$ cat src/rtl/mem_ctrl_pkg.sv
// mem_ctrl_pkg
// Shared definitions for the external-SRAM memory-stage controller:
// FSM state encoding and default parameter values.
package mem_ctrl_pkg;

  typedef enum logic [1:0] {
    IDLE = 2'd0,
    LO   = 2'd1,
    HI   = 2'd2,
    DONE = 2'd3
  } sram_state_t;

  localparam int unsigned DEF_BASE_ADDR   = 1024;
  localparam int unsigned DEF_WAIT_CYCLES = 5;
  localparam int unsigned DEF_SRAM_ADDR_W = 18;

endpackage

$ cat src/rtl/sram_wait_counter.sv
// sram_wait_counter
// Phase timer for one 16-bit SRAM transaction. Counts 0..WAIT_CYCLES-1
// while enabled; 'clear' has priority and returns it to 0.
// Ports:
//   clk, rst  - clock, asynchronous active-high reset
//   en        - advance the count this cycle
//   clear     - force count to 0 on the next edge
//   count     - current count
//   last      - count is at WAIT_CYCLES-1 (final cycle of the phase)
module sram_wait_counter #(
  parameter int unsigned WAIT_CYCLES = 5,
  parameter int unsigned CNT_W       = $clog2(WAIT_CYCLES)
) (
  input  logic             clk,
  input  logic             rst,
  input  logic             en,
  input  logic             clear,
  output logic [CNT_W-1:0] count,
  output logic             last
);

  always_ff @(posedge clk or posedge rst) begin
    if (rst) begin
      count <= '0;
    end else if (clear) begin
      count <= '0;
    end else if (en) begin
      count <= count + CNT_W'(1);
    end
  end

  assign last = (count == CNT_W'(WAIT_CYCLES - 1));

endmodule

$ cat src/rtl/sram_ctrl.sv
// sram_ctrl
// Memory-stage controller: turns each 32-bit pipeline load/store into two
// 16-bit transactions (LO half, then HI half) on an asynchronous SRAM and
// holds 'ready' low while the pipeline must freeze.
// Optional feature macro: SRAM_WRITE_POST_EN (posted stores; the pipeline
// is not stalled by a store, which drains in the background).
// Ports:
//   clk, rst            - clock, asynchronous active-high reset
//   MEM_R_EN, MEM_W_EN  - load / store request (load wins if both)
//   ALU_Res             - byte address
//   Val_RM              - store data
//   memory_out          - load data, held until the next load completes
//   ready               - low freezes the pipeline (combinational)
//   SRAM_ADDR           - half-word address
//   SRAM_DQ_OUT         - write data
//   SRAM_DQ_OE          - data-bus drive enable
//   SRAM_DQ_IN          - read data
//   SRAM_WE_N           - active-low write strobe
//
// state | meaning
// IDLE  | waiting for a request; latches address/data/direction on req
// LO    | transaction on half-word {word,0}, data bits [15:0]
// HI    | transaction on half-word {word,1}, data bits [31:16]
// DONE  | access complete, ready high for one cycle
module sram_ctrl
  import mem_ctrl_pkg::*;
#(
  parameter int unsigned BASE_ADDR   = DEF_BASE_ADDR,
  parameter int unsigned WAIT_CYCLES = DEF_WAIT_CYCLES,
  parameter int unsigned SRAM_ADDR_W = DEF_SRAM_ADDR_W
) (
  input  logic                   clk,
  input  logic                   rst,
  input  logic                   MEM_R_EN,
  input  logic                   MEM_W_EN,
  input  logic [31:0]            ALU_Res,
  input  logic [31:0]            Val_RM,
  output logic [31:0]            memory_out,
  output logic                   ready,
  output logic [SRAM_ADDR_W-1:0] SRAM_ADDR,
  output logic [15:0]            SRAM_DQ_OUT,
  output logic                   SRAM_DQ_OE,
  input  logic [15:0]            SRAM_DQ_IN,
  output logic                   SRAM_WE_N
);

  localparam int unsigned CNT_W  = $clog2(WAIT_CYCLES);
  localparam int unsigned WORD_W = SRAM_ADDR_W - 1;

  sram_state_t       state_q, state_d;
  logic              req, is_wr, start;
  logic              in_phase, near_last, post_drain;
  logic [31:0]       off;
  logic [WORD_W-1:0] req_word, word_q;
  logic [31:0]       wdata_q;
  logic              wr_q;
  logic [15:0]       rd_lo_q;
  logic [CNT_W-1:0]  cnt;
  logic              cnt_last;
  logic              unused_off;

  assign req   = MEM_R_EN | MEM_W_EN;
  assign is_wr = MEM_W_EN & ~MEM_R_EN;

  assign off      = ALU_Res - 32'(BASE_ADDR);
  assign req_word = off[SRAM_ADDR_W:2];
  // Byte-lane bits and address bits beyond the SRAM range are dropped on
  // purpose: no alignment fault, addresses wrap within the SRAM.
  assign unused_off = ^{off[31:SRAM_ADDR_W+1], off[1:0]};

  assign in_phase = (state_q == LO) || (state_q == HI);

  sram_wait_counter #(
    .WAIT_CYCLES (WAIT_CYCLES),
    .CNT_W       (CNT_W)
  ) u_wait (
    .clk   (clk),
    .rst   (rst),
    .en    (in_phase),
    .clear (~in_phase | cnt_last),
    .count (cnt),
    .last  (cnt_last)
  );

  // Next cycle is the last of the current phase: WE_N must rise there so
  // the data is held past the end of the write strobe.
  assign near_last = in_phase & ~cnt_last & (cnt == CNT_W'(WAIT_CYCLES - 2));

`ifdef SRAM_WRITE_POST_EN
  // A posted store returns straight to IDLE after HI; nobody waits on it.
  assign post_drain = wr_q;
`else
  assign post_drain = 1'b0;
`endif

  always_ff @(posedge clk or posedge rst) begin
    if (rst) begin
      state_q <= IDLE;
    end else begin
      state_q <= state_d;
    end
  end

  always_comb begin
    state_d = state_q;
    start   = 1'b0;
    ready   = 1'b0;
    case (state_q)
      IDLE: begin
`ifdef SRAM_WRITE_POST_EN
        ready = ~req | is_wr;
`else
        ready = ~req;
`endif
        if (req) begin
          state_d = LO;
          start   = 1'b1;
        end
      end
      LO: begin
`ifdef SRAM_WRITE_POST_EN
        // While a posted store drains, only a new request has to wait.
        ready = wr_q & ~req;
`endif
        if (cnt_last) state_d = HI;
      end
      HI: begin
`ifdef SRAM_WRITE_POST_EN
        ready = wr_q & ~req;
`endif
        if (cnt_last) state_d = post_drain ? IDLE : DONE;
      end
      DONE: begin
        ready   = 1'b1;
        state_d = IDLE;
      end
      default: state_d = IDLE;
    endcase
  end

  // Request latches and registered SRAM bus. Bus values are loaded on the
  // edge that enters a phase so they are stable for the whole phase.
  always_ff @(posedge clk or posedge rst) begin
    if (rst) begin
      word_q      <= '0;
      wdata_q     <= '0;
      wr_q        <= 1'b0;
      rd_lo_q     <= '0;
      memory_out  <= '0;
      SRAM_ADDR   <= '0;
      SRAM_DQ_OUT <= '0;
      SRAM_DQ_OE  <= 1'b0;
      SRAM_WE_N   <= 1'b1;
    end else begin
      if (start) begin
        word_q      <= req_word;
        wdata_q     <= Val_RM;
        wr_q        <= is_wr;
        SRAM_ADDR   <= {req_word, 1'b0};
        SRAM_DQ_OUT <= Val_RM[15:0];
        SRAM_DQ_OE  <= is_wr;
        SRAM_WE_N   <= ~is_wr;
      end else if ((state_q == LO) && cnt_last) begin
        rd_lo_q     <= SRAM_DQ_IN;
        SRAM_ADDR   <= {word_q, 1'b1};
        SRAM_DQ_OUT <= wdata_q[31:16];
        SRAM_WE_N   <= ~wr_q;
      end else if ((state_q == HI) && cnt_last) begin
        SRAM_DQ_OE <= 1'b0;
        SRAM_WE_N  <= 1'b1;
        if (!wr_q) begin
          memory_out <= {SRAM_DQ_IN, rd_lo_q};
        end
      end else if (near_last) begin
        SRAM_WE_N <= 1'b1;
      end
    end
  end

endmodule
$ cat config.mk
export PLATFORM = asap7
export DESIGN_NAME = sram_ctrl
export DESIGN_NICKNAME = d
export VERILOG_FILES = /design/src/rtl/mem_ctrl_pkg.sv /design/src/rtl/sram_wait_counter.sv /design/src/rtl/sram_ctrl.sv
export SDC_FILE = /design/constraint.sdc
export NUM_CORES = 1
export LEC_CHECK = 0
export BUFFER_PORTS_ARGS = -buffer_cell BUFx4_ASAP7_75t_R
export CAP_MARGIN = 40
export CORE_ASPECT_RATIO = 0.75
export CORE_MARGIN = 1
export CORE_UTILIZATION = 55
export CORNER = BC
export CTS_BUF_LIST = BUFx4_ASAP7_75t_R BUFx8_ASAP7_75t_R BUFx16f_ASAP7_75t_R
export DETAILED_ROUTE_END_ITERATION = 8
export GPL_ROUTABILITY_DRIVEN = 0
export HOLD_SLACK_MARGIN = 10.0
export PLACE_DENSITY = 0.82
export SLEW_MARGIN = 20
export SYNTH_ARGS = -nofsm -noshare
export SYNTH_HDL_FRONTEND = slang
export SYNTH_SLANG_ARGS = --single-unit
$ cat constraint.sdc
# times in ps, capacitances in fF
create_clock -name clk -period 420 [get_ports clk]
set_clock_uncertainty 15 [all_clocks]
set_input_delay 21 -clock clk [delete_from_list [all_inputs] [get_ports clk]]
set_output_delay 21 -clock clk [all_outputs]
set_load 1 [all_outputs]
$ cat asap7_excerpts/config.mk
# From asap7/config.mk (excerpt)
# The design's config.mk overrides what is set with ?=.
export DONT_USE_CELLS          = *x1p*_ASAP7* *xp*_ASAP7*
export DONT_USE_CELLS          += SDF* ICG*
export IO_PLACER_H             ?= M4
export IO_PLACER_V             ?= M5
export MIN_ROUTING_LAYER       ?= M2
export MIN_CLK_ROUTING_LAYER   ?= M4
export MAX_ROUTING_LAYER       ?= M7
$ cat asap7_excerpts/tech.lef
# From asap7/lef/asap7_tech_1x_201209.lef (excerpt)
LAYER M1
  TYPE ROUTING ;
  DIRECTION VERTICAL ;
  PITCH 0.036 ;
  WIDTH 0.018 ;
END M1
LAYER M2
  TYPE ROUTING ;
  DIRECTION HORIZONTAL ;
  WIDTH 0.018 ;
  PITCH 0.045 0.036 ;
END M2
LAYER M3
  TYPE ROUTING ;
  DIRECTION VERTICAL ;
  PITCH 0.036 ;
  WIDTH 0.018 ;
END M3
LAYER M4
  TYPE ROUTING ;
  DIRECTION HORIZONTAL ;
  PITCH 0.048 ;
  WIDTH 0.024 ;
END M4
LAYER M5
  TYPE ROUTING ;
  DIRECTION VERTICAL ;
  PITCH 0.048 ;
  WIDTH 0.024 ;
END M5
LAYER M6
  TYPE ROUTING ;
  DIRECTION HORIZONTAL ;
  PITCH 0.064 ;
  WIDTH 0.032 ;
END M6
LAYER M7
  TYPE ROUTING ;
  DIRECTION VERTICAL ;
  PITCH 0.064 ;
  WIDTH 0.032 ;
  TYPE ROUTING ;
  DIRECTION VERTICAL ;
END M7
# From asap7/lef/asap7sc7p5t_28_R_1x_220121a.lef (excerpt)
SITE asap7sc7p5t
  CLASS CORE ;
  SIZE 0.054 BY 0.270 ;
END asap7sc7p5t
$ cat asap7_excerpts/setRC.tcl
# From asap7/setRC.tcl (excerpt)
# Resistance in kohm and capacitance in fF, per um of wire. Final timing uses extracted values instead.
set_layer_rc -layer M2 -resistance 4.62311E-02 -capacitance 1.84542E-01
set_layer_rc -layer M3 -resistance 3.63251E-02 -capacitance 1.53955E-01
set_layer_rc -layer M4 -resistance 2.03083E-02 -capacitance 1.89434E-01
set_layer_rc -layer M5 -resistance 1.93005E-02 -capacitance 1.71593E-01
set_layer_rc -layer M6 -resistance 1.18619E-02 -capacitance 1.76146E-01
set_layer_rc -layer M7 -resistance 1.25311E-02 -capacitance 1.47030E-01
set_wire_rc -signal -resistance 3.23151E-02 -capacitance 1.73323E-01
set_wire_rc -clock -resistance 5.13971E-02 -capacitance 1.44549E-01
$ cat asap7_excerpts/cells.lib
/* Parts of the Liberty data used for synthesis and timing (excerpt, values as in the source).
   Cells: for some kinds of gate, the type with the most total area after synthesis (run 1). It also
   covers part of the worst setup path after synthesis (run 1). Some of that path's arcs have their
   delay table, with only the index points near the path's slews and loads. Of an arc's conditions,
   only those that set its delay on the path are kept. The other tables are samples, cut to their
   first index points. Units and nominal conditions, the same in each file, are given once. Other
   cells, attributes and tables are omitted. */
/* asap7/lib/NLDM/asap7sc7p5t_INVBUF_RVT_FF_nldm_220122.lib.gz */
library (asap7sc7p5t_INVBUF_RVT_FF_nldm_211120) {
  delay_model : table_lookup;
  capacitive_load_unit (1,ff);
  leakage_power_unit : "1pW";
  time_unit : "1ps";
  voltage_unit : "1V";
  nom_temperature : 0;
  nom_voltage : 0.77;
  operating_conditions (PVT_0P77V_0C) {
    process : 1;
    temperature : 0;
    voltage : 0.77;
  }
  lu_table_template (delay_template_7x7_x1) {
    variable_1 : input_net_transition;
    variable_2 : total_output_net_capacitance;
  }
  cell (BUFx3_ASAP7_75t_R) {
    area : 0.08748;
    pin (Y) {
      direction : output;
      function : "A";
      max_capacitance : 92.16;
      timing () {
        related_pin : "A";
        timing_sense : positive_unate;
        timing_type : combinational;
        cell_fall (delay_template_7x7_x1) {
          index_1 ("5, 10, 20");
          index_2 ("5.76, 11.52");
          values ( \
            "16.5021, 21.2998", \
            "18.1104, 22.91", \
            "21.196, 26.0084" \
          );
        }
      }
    }
    pin (A) {
      direction : input;
      capacitance : 0.693513;
    }
  }
  cell (INVx1_ASAP7_75t_R) {
    area : 0.04374;
    leakage_power () {
      value : 32.6162;
    }
    pin (Y) {
      direction : output;
      function : "!A";
      max_capacitance : 46.08;
    }
    pin (A) {
      direction : input;
      capacitance : 0.683716;
    }
  }
  cell (INVx2_ASAP7_75t_R) {
    area : 0.05832;
    pin (Y) {
      direction : output;
      function : "!A";
      max_capacitance : 92.16;
      timing () {
        related_pin : "A";
        timing_sense : negative_unate;
        timing_type : combinational;
        cell_fall (delay_template_7x7_x1) {
          index_1 ("40, 80, 160");
          index_2 ("2.88, 5.76, 11.52");
          values ( \
            "12.6278, 18.3764, 26.9845", \
            "15.9492, 23.5895, 35.3561", \
            "19.7824, 30.0078, 45.5245" \
          );
        }
      }
    }
    pin (A) {
      direction : input;
      capacitance : 1.32045;
    }
  }
}
/* asap7/lib/NLDM/asap7sc7p5t_OA_RVT_FF_nldm_211120.lib.gz */
library (asap7sc7p5t_OA_RVT_FF_nldm_211120) {
  lu_table_template (delay_template_7x7_x1) {
    variable_1 : input_net_transition;
    variable_2 : total_output_net_capacitance;
  }
  power_lut_template (power_template_7x7_x1) {
    variable_1 : input_transition_time;
    variable_2 : total_output_net_capacitance;
  }
  cell (OA21x2_ASAP7_75t_R) {
    area : 0.10206;
    leakage_power () {
      value : 118.393;
    }
    pin (Y) {
      direction : output;
      function : "(A1 * B) + (A2 * B)";
      max_capacitance : 92.16;
      timing () {
        related_pin : "B";
        timing_sense : positive_unate;
        timing_type : combinational;
        when : "(A1 * !A2)";
        cell_rise (delay_template_7x7_x1) {
          index_1 ("10, 20");
          index_2 ("1.44, 2.88");
          values ( \
            "17.1387, 19.688", \
            "18.9316, 21.4773" \
          );
        }
      }
      internal_power () {
        related_pin : "B";
        when : "(!A1 * A2)";
        rise_power (power_template_7x7_x1) {
          index_1 ("5, 10");
          index_2 ("1.44, 2.88");
          values ( \
            "0.2211, 0.231332", \
            "0.215092, 0.224645" \
          );
        }
      }
    }
    pin (A1) {
      direction : input;
      capacitance : 0.618357;
    }
    pin (A2) {
      direction : input;
      capacitance : 0.64849;
    }
    pin (B) {
      direction : input;
      capacitance : 0.636321;
    }
  }
}
/* asap7/lib/NLDM/asap7sc7p5t_SIMPLE_RVT_FF_nldm_211120.lib.gz */
library (asap7sc7p5t_SIMPLE_RVT_FF_nldm_250407) {
  lu_table_template (delay_template_7x7) {
    variable_1 : input_net_transition;
    variable_2 : total_output_net_capacitance;
  }
  cell (AND3x1_ASAP7_75t_R) {
    area : 0.08748;
    cell_leakage_power : 64.4823;
    leakage_power () {
      value : 64.4823;
    }
    pin (Y) {
      direction : output;
      function : "(A * B * C)";
      max_capacitance : 46.08;
    }
    pin (A) {
      direction : input;
      capacitance : 0.653322;
    }
    pin (B) {
      direction : input;
      capacitance : 0.612447;
    }
    pin (C) {
      direction : input;
      capacitance : 0.645417;
    }
  }
  cell (NAND2x1_ASAP7_75t_R) {
    area : 0.08748;
    cell_leakage_power : 73.0228;
    leakage_power () {
      value : 73.0228;
    }
    pin (Y) {
      direction : output;
      function : "(!A) + (!B)";
      max_capacitance : 46.08;
      timing () {
        related_pin : "B";
        timing_sense : negative_unate;
        timing_type : combinational;
        cell_rise (delay_template_7x7) {
          index_1 ("20, 40");
          index_2 ("0.72, 1.44");
          values ( \
            "10.0462, 12.84", \
            "13.3297, 16.99" \
          );
        }
      }
    }
    pin (A) {
      direction : input;
      capacitance : 1.07898;
    }
    pin (B) {
      direction : input;
      capacitance : 1.08055;
    }
  }
  cell (OR5x1_ASAP7_75t_R) {
    area : 0.11664;
    pin (Y) {
      direction : output;
      function : "(A) + (B) + (C) + (D) + (E)";
      max_capacitance : 46.08;
      timing () {
        related_pin : "A";
        timing_sense : positive_unate;
        timing_type : combinational;
        cell_fall (delay_template_7x7) {
          index_1 ("5, 10, 20");
          index_2 ("0.72, 1.44, 2.88");
          values ( \
            "24.8194, 27.9999, 33.1568", \
            "25.8202, 29.002, 34.1527", \
            "28.3299, 31.511, 36.6507" \
          );
        }
      }
    }
    pin (A) {
      direction : input;
      capacitance : 0.56734;
    }
    pin (B) {
      direction : input;
      capacitance : 0.522478;
    }
    pin (C) {
      direction : input;
      capacitance : 0.520474;
    }
    pin (D) {
      direction : input;
      capacitance : 0.52088;
    }
    pin (E) {
      direction : input;
      capacitance : 0.561649;
    }
  }
}
/* asap7/lib/NLDM/asap7sc7p5t_SEQ_RVT_FF_nldm_220123.lib */
library (asap7sc7p5t_SEQ_RVT_FF_nldm_220123) {
  lu_table_template (delay_template_7x7) {
    variable_1 : input_net_transition;
    variable_2 : total_output_net_capacitance;
  }
  power_lut_template (passive_power_template_7x1) {
    variable_1 : input_transition_time;
  }
  cell (DFFASRHQNx1_ASAP7_75t_R) {
    area : 0.37908;
    leakage_power () {
      value : 190.671;
    }
    pin (QN) {
      direction : output;
      function : "IQN";
      max_capacitance : 46.08;
      timing () {
        related_pin : "CLK";
        timing_sense : non_unate;
        timing_type : rising_edge;
        cell_rise (delay_template_7x7) {
          index_1 ("5, 10");
          index_2 ("5.76, 11.52");
          values ( \
            "55.9834, 72.4464", \
            "57.5094, 74.0094" \
          );
        }
      }
    }
    pin (CLK) {
      direction : input;
      capacitance : 0.503152;
      internal_power () {
        when : "(!D * !RESETN * !SETN * !QN)";
        rise_power (passive_power_template_7x1) {
          index_1 ("5, 10");
          values ( \
            "0.3345, 0.32966" \
          );
        }
      }
    }
    pin (D) {
      direction : input;
      capacitance : 0.623429;
    }
    pin (RESETN) {
      direction : input;
      capacitance : 0.802909;
    }
    pin (SETN) {
      direction : input;
      capacitance : 1.16446;
    }
    ff (IQN,IQNN) {
      clear : "!SETN";
      clocked_on : "CLK";
      next_state : "!D";
      preset : "!RESETN";
    }
  }
}
# --- Cells and area after synthesis (run 1), for the excerpt's cell types ---
synth_cells_by_type:
  columns: ["cell_type", "count", "total_area_um2"]
  rows:
  - ["DFFASRHQNx1", 123, 46.627]
  - ["OA21x2", 63, 6.430]
  - ["NAND2x1", 58, 5.074]
  - ["INVx1", 82, 3.587]
  - ["AND3x1", 30, 2.624]
  - ["BUFx3", 11, 0.962]
  - ["OR5x1", 3, 0.350]
  - ["INVx2", 3, 0.175]
  - ["types not in the excerpt (24)", 161, 17.059]
  - ["all cells", 534, 82.887]

# --- Cell delays on the worst setup path before layout (run 1) ---
# Ideal clock, no wire load.
synth_path_start:
  path_type: "register to register"
  launch_clock_arrival_ps: 0.0
synth_arcs:
  columns: ["cell_type", "pins", "edge_in_out", "in_slew_ps", "load_fF", "arc_delay_ps", "out_arrival_ps"]
  rows:
  - ["DFFASRHQNx1", "CLK to QN", "rise to rise", 0.0, 6.31, 56.0, 56.0]
  - ["INVx2", "A to Y", "rise to fall", 46.9, 3.57, 14.7, 70.7]
  - ["OR5x1", "A to Y", "fall to fall", 18.4, 0.69, 27.8, 98.5]
  - ["BUFx3", "A to Y", "fall to fall", 11.4, 8.27, 20.6, 119.1]
  - ["BUFx3", "A to Y", "fall to fall", 16.8, 10.81, 24.4, 143.6]
  - ["NAND2x1", "B to Y", "fall to rise", 20.9, 0.64, 9.9, 153.4]
  - ["OA21x2", "B to Y", "rise to rise", 12.4, 0.62, 16.1, 169.5]
synth_path_end:
  arrival_time_ps: 169.5
  required_time_ps: 390.3
  path_slack_ps: 220.8

==> metrics, run 1 <==
outcome completed; average wire per cell in the routed design 2.29 um; Net count, final 1,253; layout cell share with drive strength beyond 1 a little under three fifths; CTS HTree Levels 4; Pre-Repair DR Iteration Count 4; Data arrival, critical path 334 ps; standby leakage power 74.6 nW; Cell Rows 39; post-detailed-route DRC marker count 0; Setup Total Neg Slack 0 ps; TritonCTS clock tree done; number of nets still failing antenna checks after routing 0; fin crit share 68.8%; Reg area 46.6 sq um; Worst Setup End Kind register; overflow left after global routing 0; worst-skew pair later-pin latency 79 ps; HPWL after detailed placement approximately 1100 um; placeable core region approximately 150 sq um; Post-synth ARST share 100%; All-Layer GR Usage 12.0%; clock tree root buffer cell BUFx4; utilization after layout roughly 92%; achievable clock frequency 3460 MHz; total count of hold-check failures in the final report 0; Yosys top cell area share 56.3%; die boundary width 16.2 um; biggest fanout along the worst timing path 40; post-synthesis cell count ~530; max capacitance violation total 0; number of cells on the worst reg-to-reg path 6; Max Root-Sink Buffers 2; relative slew slack around 42%; pin count of the biggest net entering global routing 48; Die Span Y 12.6 um; most frequent cell after synthesis DFFASRHQNx1; clock edge transition at the registers on the reported setup and hold paths 10 ps; most area-hungry cell type in the Yosys netlist DFFASRHQNx1; time the final worst path needs with I/O delays and setup 289 ps; leading post-synthesis cells by instance count 123 x DFFASRHQNx1, 82 x INVx1, 63 x OA21x2; type of element launching the critical path register; Hold Path Stages 7; average instance area after synthesis between 0.15 and 0.2 sq um; CTS Sinks ~120; growth of design area from synthesis to finish 65.0%; RSZ-0062 raised after global routing no; power density normalized to cell area 20,300 nW/um^2; Port Buffer Count between 100 and 150; Post-Synthesis Cell Area 82.9 sq um; type of the most critical hold path input pin to register; number of max-slew violations in the final report 0; TritonCTS buffer count 17; startpoint-to-endpoint class of the critical path register to register; number of gates resized after CTS 0; top post-synthesis cells by area DFFASRHQNx1 56%, OA21x2 7.8%, NAND2x1 6.1%; number of vias in the routed layout 8,582; mean number of vias per cell roughly 6.8; area of combinational cells with multiple inputs about 29 sq um; transition time at the pin with the least slew margin around 190 ps; Die Area 204 sq um; top-level I/O count 153; first-pass GRT wire length 3210 um; Peak VDD IR around 7500 uV; via count of the first global-routing pass around 6,700; Antenna Diode Count 0; number of storage elements in the synthesis netlist between 100 and 150; effective utilization at floorplan 55.6%; number of different library cells in the post-synthesis netlist 32; count of warnings emitted by yosys 1; Starting DRT DRC Count between 200 and 250; prevailing post-synth register cell DFFASRHQNx1; filler cell count 415; Final Setup Violations 0; data required time of the worst path approximately 470 ps; total wire length 2880 um; proportion of synthesized chip area in sequential cells between 50% and 60%
[worst paths after layout]
| check | start | to | slack, ps |
|---|---|---|---|
| setup reg to reg | state_q[1]$_DFFE_PP0P_ | wdata_q[19]$_DFFE_PP0P_ | 131 |
| max in group asynchronous | rst | word_q[10]$_DFFE_PP0P_ | 265 |
| hold / removal | SRAM_DQ_IN[12] | rd_lo_q[12]$_DFFE_PP0P_ | 11 |
| setup / recovery | state_q[1]$_DFFE_PP0P_ | wdata_q[19]$_DFFE_PP0P_ | 131 |
| hold reg to reg | memory_out[11]$_DFFE_PP0P_ | memory_out[11]$_DFFE_PP0P_ | 24 |
| min in group asynchronous | rst | memory_out[17]$_DFFE_PP0P_ | 24 |
[power breakdown]
group          switching, mW  internal, mW
clock network          0.217         0.428
registers              0.143         0.737
logic                  0.519         0.734
[state kept, by name (all words and copies together) (netlist names)]
signal        flops
wr_q              1
SRAM_DQ_OE        1
SRAM_DQ_OUT      16
memory_out       32
wdata_q          16
rd_lo_q          16
u_wait.count      3
SRAM_ADDR        18
SRAM_WE_N         1
state_q           2
word_q           17
[layer usage]
metal | up-vias | GRT usage [%] | wire, um
M4 | 183 | 3.48 | 378
M2 | 4443 | 25.1 | 720
M5 | 0 | 3.92 | 173
M6 | 0 | 0 | 0
M3 | 1069 | 26.3 | 1610
M7 | - | 0 | 0
M1 | 2887 | - | -
[through the flow]
| step | power (mW) | setup WS, ps | cells | hold WS (ps) | instance area, sq um |
|---|---|---|---|---|---|
| 2_1_floorplan | 1.58 | 63.6 | 656 | 6.89 | 88.2 |
| 3_3_place_gp | 1.81 | 162 | 843 | 22.2 | 102 |
| 3_5_place_dp | 1.83 | 159 | 844 | 23.6 | 102 |
| 4_1_cts | 2.58 | 144 | 1052 | -47.2 | 122 |
| 5_1_grt | 2.83 | 129 | 1258 | 9.87 | 137 |
| 6_report | 2.78 | 131 | 1258 | 11.4 | 137 |
[logic make-up after synthesis]
| logic type | after synthesis | synth area share, % |
|---|---|---|
| other | 1 | 0.0528 |
| and+or+nand+nor | 142 | 15.7 |
| AOI/OAI and AO/OA | 141 | 17.9 |
| DFF | 123 | 56.3 |
| buffers and inverters | 119 | 8.46 |
| xor gates and xnor gates | 8 | 1.57 |
[placed cells by master, fill, tap and decap left out, types with 2 or more instances in the layout]
master,instances
AND2x2,4
AND3x1,30
AND5x2,2
AO21x1,27
AOI21x1,19
BUFx16f,17
BUFx2,384
BUFx3,5
BUFx4,141
BUFx8,3
DFFASRHQNx1,123
INVx1,81
INVx2,4
INVx3,6
NAND2x1,58
NOR2x1,3
OA211x2,24
OA21x2,63
OAI21x1,4
OR2x2,11
OR3x1,25
OR4x1,3
OR5x1,3
TIEHIx1,123
XNOR2x2,5
XOR2x2,2
[critical path, cell delays in order, from the launching register on]
cell         delay (ps)
DFFASRHQNx1          64
INVx2                18
OR3x2                64
BUFx3                52
NAND2x1              18
OA21x2               18
BUFx2                13
[layout make-up]
class                      instances  share of cell area, %
multi-input combinational        291                   21.4
clock buffer                      23                   4.44
tie                              123                   3.93
clock inverter                     7                  0.373
timing repair buffer             528                   31.4
inverter                          85                   2.77
tap                               78                   1.66
sequential                       123                   34.1
[repair_timing]
item,CTS,global route
endpoints found under the hold margin,179,74
hold buffers,178,206
setup buffers,0,0
Power figures use the tool's default switching activity.
==> run 2: changes to the inputs <==
Settings changed: CORE_UTILIZATION 55 to 49, PLACE_DENSITY 0.82 to 0.77.
Clock period 420 ps to 250 ps, I/O delays scaled along.
==> run 2 against run 1 <==
The flow now finishes with violations (negative hold slack, negative setup slack). Clock power is 74% higher. Via count is 5.6% lower. Register-to-register slack worse by 140 ps. Largest cell class unchanged. Sequential cell count stayed put. Combinational power is 56% higher. Core utilization is 7.5 points lower. Sequential power is 66% higher. Clock-buffer cell count is 2 higher. Critical path depth stayed put. Non-clock buffer count is 25 higher. Total power is 63% higher. Final cell count is 2.4% higher. Highest routed layer unchanged.
==> metrics, run 2 (synthesis results as in run 1) <==
effective utilization at floorplan 50.1%; M4 wire length around 260 um; clock tree root buffer cell BUFx4; growth of design area from synthesis to finish 68.3%; first-pass GRT wire length 3040 um; Die Area 226 sq um; Peak VDD IR 13,200 uV; transition time at the pin with the least slew margin around 130 ps; outcome complete, but fails checks; Reg with most FFs memory_out; standby leakage power 76.7 nW; TritonCTS clock tree done; Data arrival, critical path 304 ps; pin count of the biggest net entering global routing 64; most common library cell in the layout ignoring fill and taps BUFx2; via count of the first global-routing pass 6,464; final setup margin -9.09 ps; Net count, final 1,278; wire length the detailed router placed on M2 700 um; Worst Setup Slack post-DPL 29.4 ps; Final Setup Violations 8; Antenna Diode Count 0; CTS HTree Levels 4; average wire per cell in the routed design between 1.5 and 2 um; layout cell share with drive strength beyond 1 58.1%; top cell family by delay on the critical path flip-flops; Port Buffer Count 137; CTS Sinks 123; Cell Rows 41; relative slew slack 58.4%; clock edge transition at the registers on the reported setup and hold paths 10 ps; number of max-slew violations in the final report 0; HPWL after detailed placement between 1000 and 1500 um; utilization after layout 84.2%; CP peak stage delay between 60 and 70 ps; total count of hold-check failures in the final report 3; most used cells in the layout excluding fill and tap cells 397 x BUFx2, 140 x BUFx4, 123 x DFFASRHQNx1, 123 x TIEHIx1, 81 x INVx1; power consumption 4.54 mW; TritonCTS buffer count 17; number of gates resized after CTS 0; highest metal used M5; data required time of the worst path between 200 and 300 ps; number of vias in the routed layout between 8,000 and 9,000; overflow left after global routing 0; power density normalized to cell area 32,500 nW/um^2; type of element launching the critical path register; buffer and inverter count on the worst path 3; achievable clock frequency 3860 MHz; Max Root-Sink Buffers 2; max capacitance violation total 0; filler cell count 589; mean number of vias per cell 6.29; Reg2Reg Setup Slack -9 ps; post-detailed-route DRC marker count 0; fin crit share 104%; Die Span Y between 10 and 15 um; time the final worst path needs with I/O delays and setup 259 ps; post-route worst hold slack -28.4 ps; failing checks negative hold slack, negative setup slack; type of the most critical hold path input pin to register; number of setup buffers added after CTS 0; CTS hold repair buffers 179; crit path max-delay cell type DFFASRHQNx1; die boundary width between 15 and 20 um; routed length on M3 1380 um; biggest regs memory_out (32), SRAM_ADDR (18), word_q (17); top-level I/O count 153; worst-skew pair later-pin latency between 70 and 80 ps; All-Layer GR Usage 10.4%; total wire length 2460 um; critical-path cell list INVx2 -> OR3x2 -> BUFx6f -> NAND2x1 -> OA21x2 -> BUFx2; Worst Setup End Kind register; Reg area 46.6 sq um; startpoint-to-endpoint class of the critical path register to register; biggest fanout along the worst timing path 63; placeable core region 166 sq um; number of flip-flops in the largest register 32; area of combinational cells with multiple inputs 29.2 sq um; Starting DRT DRC Count 112; Pre-Repair DR Iteration Count 4; number of nets still failing antenna checks after routing 0
[run 2: cell count changes in the layout (fill, tap and decap cells not counted)]
cell and delta:
BUFx3 +7, BUFx4 -1, BUFx6f +5, INVx2 +2, BUFx2 +13, BUFx8 +3, INVx3 -4, INVx4 +1
[run 2: final cells by class]
class	count	share of cell area, %
repair buffers	553	32.4
well taps	82	1.71
multi-input cells	291	20.9
tie cells	123	3.86
clock inverters	6	0.303
clock buffers	25	4.65
inverters	85	2.72
flip-flops and latches	123	33.4
[run 2: worst paths after layout]
path | startpoint | endpoint | cells past startpoint
worst max-delay path | state_q[0]$_DFFE_PP0P_ | wdata_q[16]$_DFFE_PP0P_ | 6
worst min-delay path | Val_RM[3] | SRAM_DQ_OUT[3]$_DFFE_PP0P_ | 4
worst max register to register | state_q[0]$_DFFE_PP0P_ | wdata_q[16]$_DFFE_PP0P_ | 6
worst min register to register | memory_out[5]$_DFFE_PP0P_ | memory_out[5]$_DFFE_PP0P_ | 1
max in group asynchronous | rst | wdata_q[25]$_DFFE_PP0P_ | 11
min in group asynchronous | rst | memory_out[9]$_DFFE_PP0P_ | 9
[run 2: stage by stage]
step	cells	cell area, sq um	setup TNS (ps)
6_report	1288	139	-46.0
5_1_grt	1288	139	-1.46
4_1_cts	1069	123	0
3_5_place_dp	859	103	0
3_3_place_gp	859	103	0
2_1_floorplan	656	88.2	0
[run 2: routing by layer]
layer	GRT usage, %	up-vias
M1	-	2938
M2	22.2	4337
M3	21.3	678
M4	3.70	146
M5	3.98	0
M6	0	0
M7	0	-
[run 2: power by group]
part	total, mW	leakage [nW]	switching [mW]	internal, mW
combinational	1.95	55.8	0.789	1.16
sequential	1.46	14.2	0.226	1.24
clock	1.12	6.64	0.359	0.760
[run 2: worst reg2reg max path: cells and delay by family (launching register included)]
family	cells	stage delay, ps
AOI/OAI and AO/OA	1	19
DFF	1	65
and+or+nand+nor	2	92
buffers and inverters	3	51
==> run 3: changes to the inputs <==
--- a/config.mk
+++ b/config.mk
@@ -10,5 +10,5 @@
 export CORE_ASPECT_RATIO = 0.75
 export CORE_MARGIN = 1
-export CORE_UTILIZATION = 49
+export CORE_UTILIZATION = 34
 export CORNER = BC
 export CTS_BUF_LIST = BUFx4_ASAP7_75t_R BUFx8_ASAP7_75t_R BUFx16f_ASAP7_75t_R
@@ -16,5 +16,4 @@
 export GPL_ROUTABILITY_DRIVEN = 0
 export HOLD_SLACK_MARGIN = 10.0
-export PLACE_DENSITY = 0.77
 export SLEW_MARGIN = 20
 export SYNTH_ARGS = -nofsm -noshare
==> constraint.sdc (replaced) <==
# times in ps, capacitances in fF
create_clock -name clk -period 250 [get_ports clk]
set_clock_uncertainty 15 [all_clocks]
set_input_delay 25 -clock clk [delete_from_list [all_inputs] [get_ports clk]]
set_output_delay 25 -clock clk [all_outputs]
set_load 1 [all_outputs]
==> run 3 against run 2 <==
Die area increased by 38%. The flow now finishes without violations. Via count is 7.2% lower. Sequential share of layout area is 0.65 points higher. Core utilization fell by 27 points. Critical endpoint is now SRAM_DQ_OUT[6]$_DFFE_PP0P_. Final cell count down 1.9%. Wire length decreased by 11%.
==> metrics, run 3 (synthesis results as in run 1) <==
Cell Rows 49; first-pass GRT wire length 3150 um; pin count of the biggest net entering global routing 50; power consumption 4.49 mW; type of element launching the critical path register; power density normalized to cell area roughly 33,000 nW/um^2; number of max-slew violations in the final report 0; M4 wire length ~150 um; cell repeated most along the worst path OA211x2; type of the most critical hold path input pin to register; top cell family by delay on the critical path compound AO/OA/AOI/OAI gates; via count of the first global-routing pass 6,486; total count of hold-check failures in the final report 0; TritonCTS clock tree done; max capacitance violation total 0; Data arrival, critical path 296 ps; Die Span Y 15.5 um; Die Area about 310 sq um; crit path max-delay cell type OA211x2; Starting DRT DRC Count 144; die boundary width 20.0 um; outcome completed; RSZ-0062 raised after global routing no; CTS Sinks ~120; relative slew slack 55.8%; transition time at the pin with the least slew margin 141 ps; overflow left after global routing 0; growth of design area from synthesis to finish 65.1%; buffer and inverter count on the worst path 3; Setup Total Neg Slack 0 ps; All-Layer GR Usage a little under 8%; number of nets still failing antenna checks after routing 0; final setup margin 9.07 ps; most used cells in the layout excluding fill and tap cells 357 x BUFx2, 138 x BUFx4, 123 x DFFASRHQNx1, 123 x TIEHIx1, 81 x INVx1; startpoint-to-endpoint class of the critical path register to register; data required time of the worst path 305 ps; CP peak stage delay 49 ps; post-detailed-route DRC marker count 0; CTS HTree Levels 4; Worst Setup End Kind register; achievable clock frequency 4150 MHz; Max Root-Sink Buffers 2; TritonCTS buffer count 17; layout cell share with drive strength beyond 1 56.7%; worst-skew pair later-pin latency between 70 and 80 ps; most common library cell in the layout ignoring fill and taps BUFx2; Pre-Repair DR Iteration Count 4; number of gates resized after CTS 0; placeable core region approximately 240 sq um; top-level I/O count between 150 and 200; Worst Hold Launch Val_RM[28]; total wire length 2190 um; Port Buffer Count 137; time the final worst path needs with I/O delays and setup 241 ps; Worst Setup Slack post-DPL around 27 ps; Net count, final 1,237; Antenna Diode Count 0; fin crit share 96.4%; start of the worst register-to-register path state_q[0]$_DFFE_PP0P_; biggest regs memory_out (32), SRAM_ADDR (18), word_q (17); wire length the detailed router placed on M2 787 um; routed length on M3 ~1100 um; critical-path cell list BUFx3 -> OA211x2 -> BUFx6f -> OR3x1 -> OA211x2 -> BUFx2; number of vias in the routed layout 7,512; mean number of vias per cell 5.94; standby leakage power 74.8 nW; effective utilization at floorplan 34.8%; clock tree root buffer cell BUFx4; Final Setup Violations 0; Reg with most FFs memory_out; Worst setup startpoint state_q[0]$_DFFE_PP0P_; Peak VDD IR 11,100 uV; number of flip-flops in the largest register 32; biggest fanout along the worst timing path 20; clock edge transition at the registers on the reported setup and hold paths 11 ps; average wire per cell in the routed design 1.73 um; HPWL after detailed placement 1270 um
-- run 3: what timing repair did --
action	in CTS	in global routing
endpoints found under the setup margin	1	0
setup buffers	2	0
hold buffers	183	174
endpoints found under the hold margin	224	187
-- run 3: stage by stage --
step	hold slack (ps)	cells	cell area [sq um]	util, %
floorplan	10.9	656	88.2	-
global placement	22.0	873	104	43.6
detailed placement	22.8	873	104	43.6
CTS	-44.1	1090	124	52.2
global route	10.1	1264	137	57.5
finish	11.6	1264	137	57.5
-- run 3: worst min-delay path, cell delays in order --
cell and delay [ps]:
BUFx2 10, BUFx2 12, BUFx2 12, BUFx4 17
BUFx2 13, OA21x2 15, BUFx2 12
-- run 3: worst paths after layout --
path	end	slack [ps]	cells past startpoint
setup / recovery	SRAM_DQ_OUT[6]$_DFFE_PP0P_	9	6
hold / removal	wdata_q[28]$_DFFE_PP0P_	12	7
setup reg to reg	SRAM_DQ_OUT[6]$_DFFE_PP0P_	9	6
hold reg to reg	memory_out[2]$_DFFE_PP0P_	24	1
max in group asynchronous	SRAM_WE_N$_DFFE_PP1P_	113	8
min in group asynchronous	SRAM_DQ_OE$_DFFE_PP0P_	22	8
-- run 3: power by group --
part | switching (mW) | leakage (nW) | total [mW] | internal [mW]
Sequential | 0.207 | 14.2 | 1.45 | 1.24
Combinational | 0.772 | 54.1 | 1.96 | 1.19
Clock | 0.392 | 6.43 | 1.08 | 0.691
Total | 1.37 | 74.8 | 4.49 | 3.12
-- run 3: layer usage --
| metal | track usage (%) | share of wire [%] |
|---|---|---|
| M5 | 3.26 | 5.8 |
| M2 | 17.2 | 36 |
| M7 | 0 | 0 |
| M3 | 15.4 | 51 |
| M4 | 2.17 | 7.0 |
| M6 | 0 | 0 |
-- run 3: final cells by class --
type,instances,area (sq um)
Tie cell,123,5.38
Inverter,85,3.79
Clock inverter,13,1.33
Tap cell,98,2.86
Clock buffer,19,5.58
Sequential cell,123,46.6
Timing Repair Buffer,512,42.0
Multi-Input combinational cell,291,29.2
Fill cell,1155,101
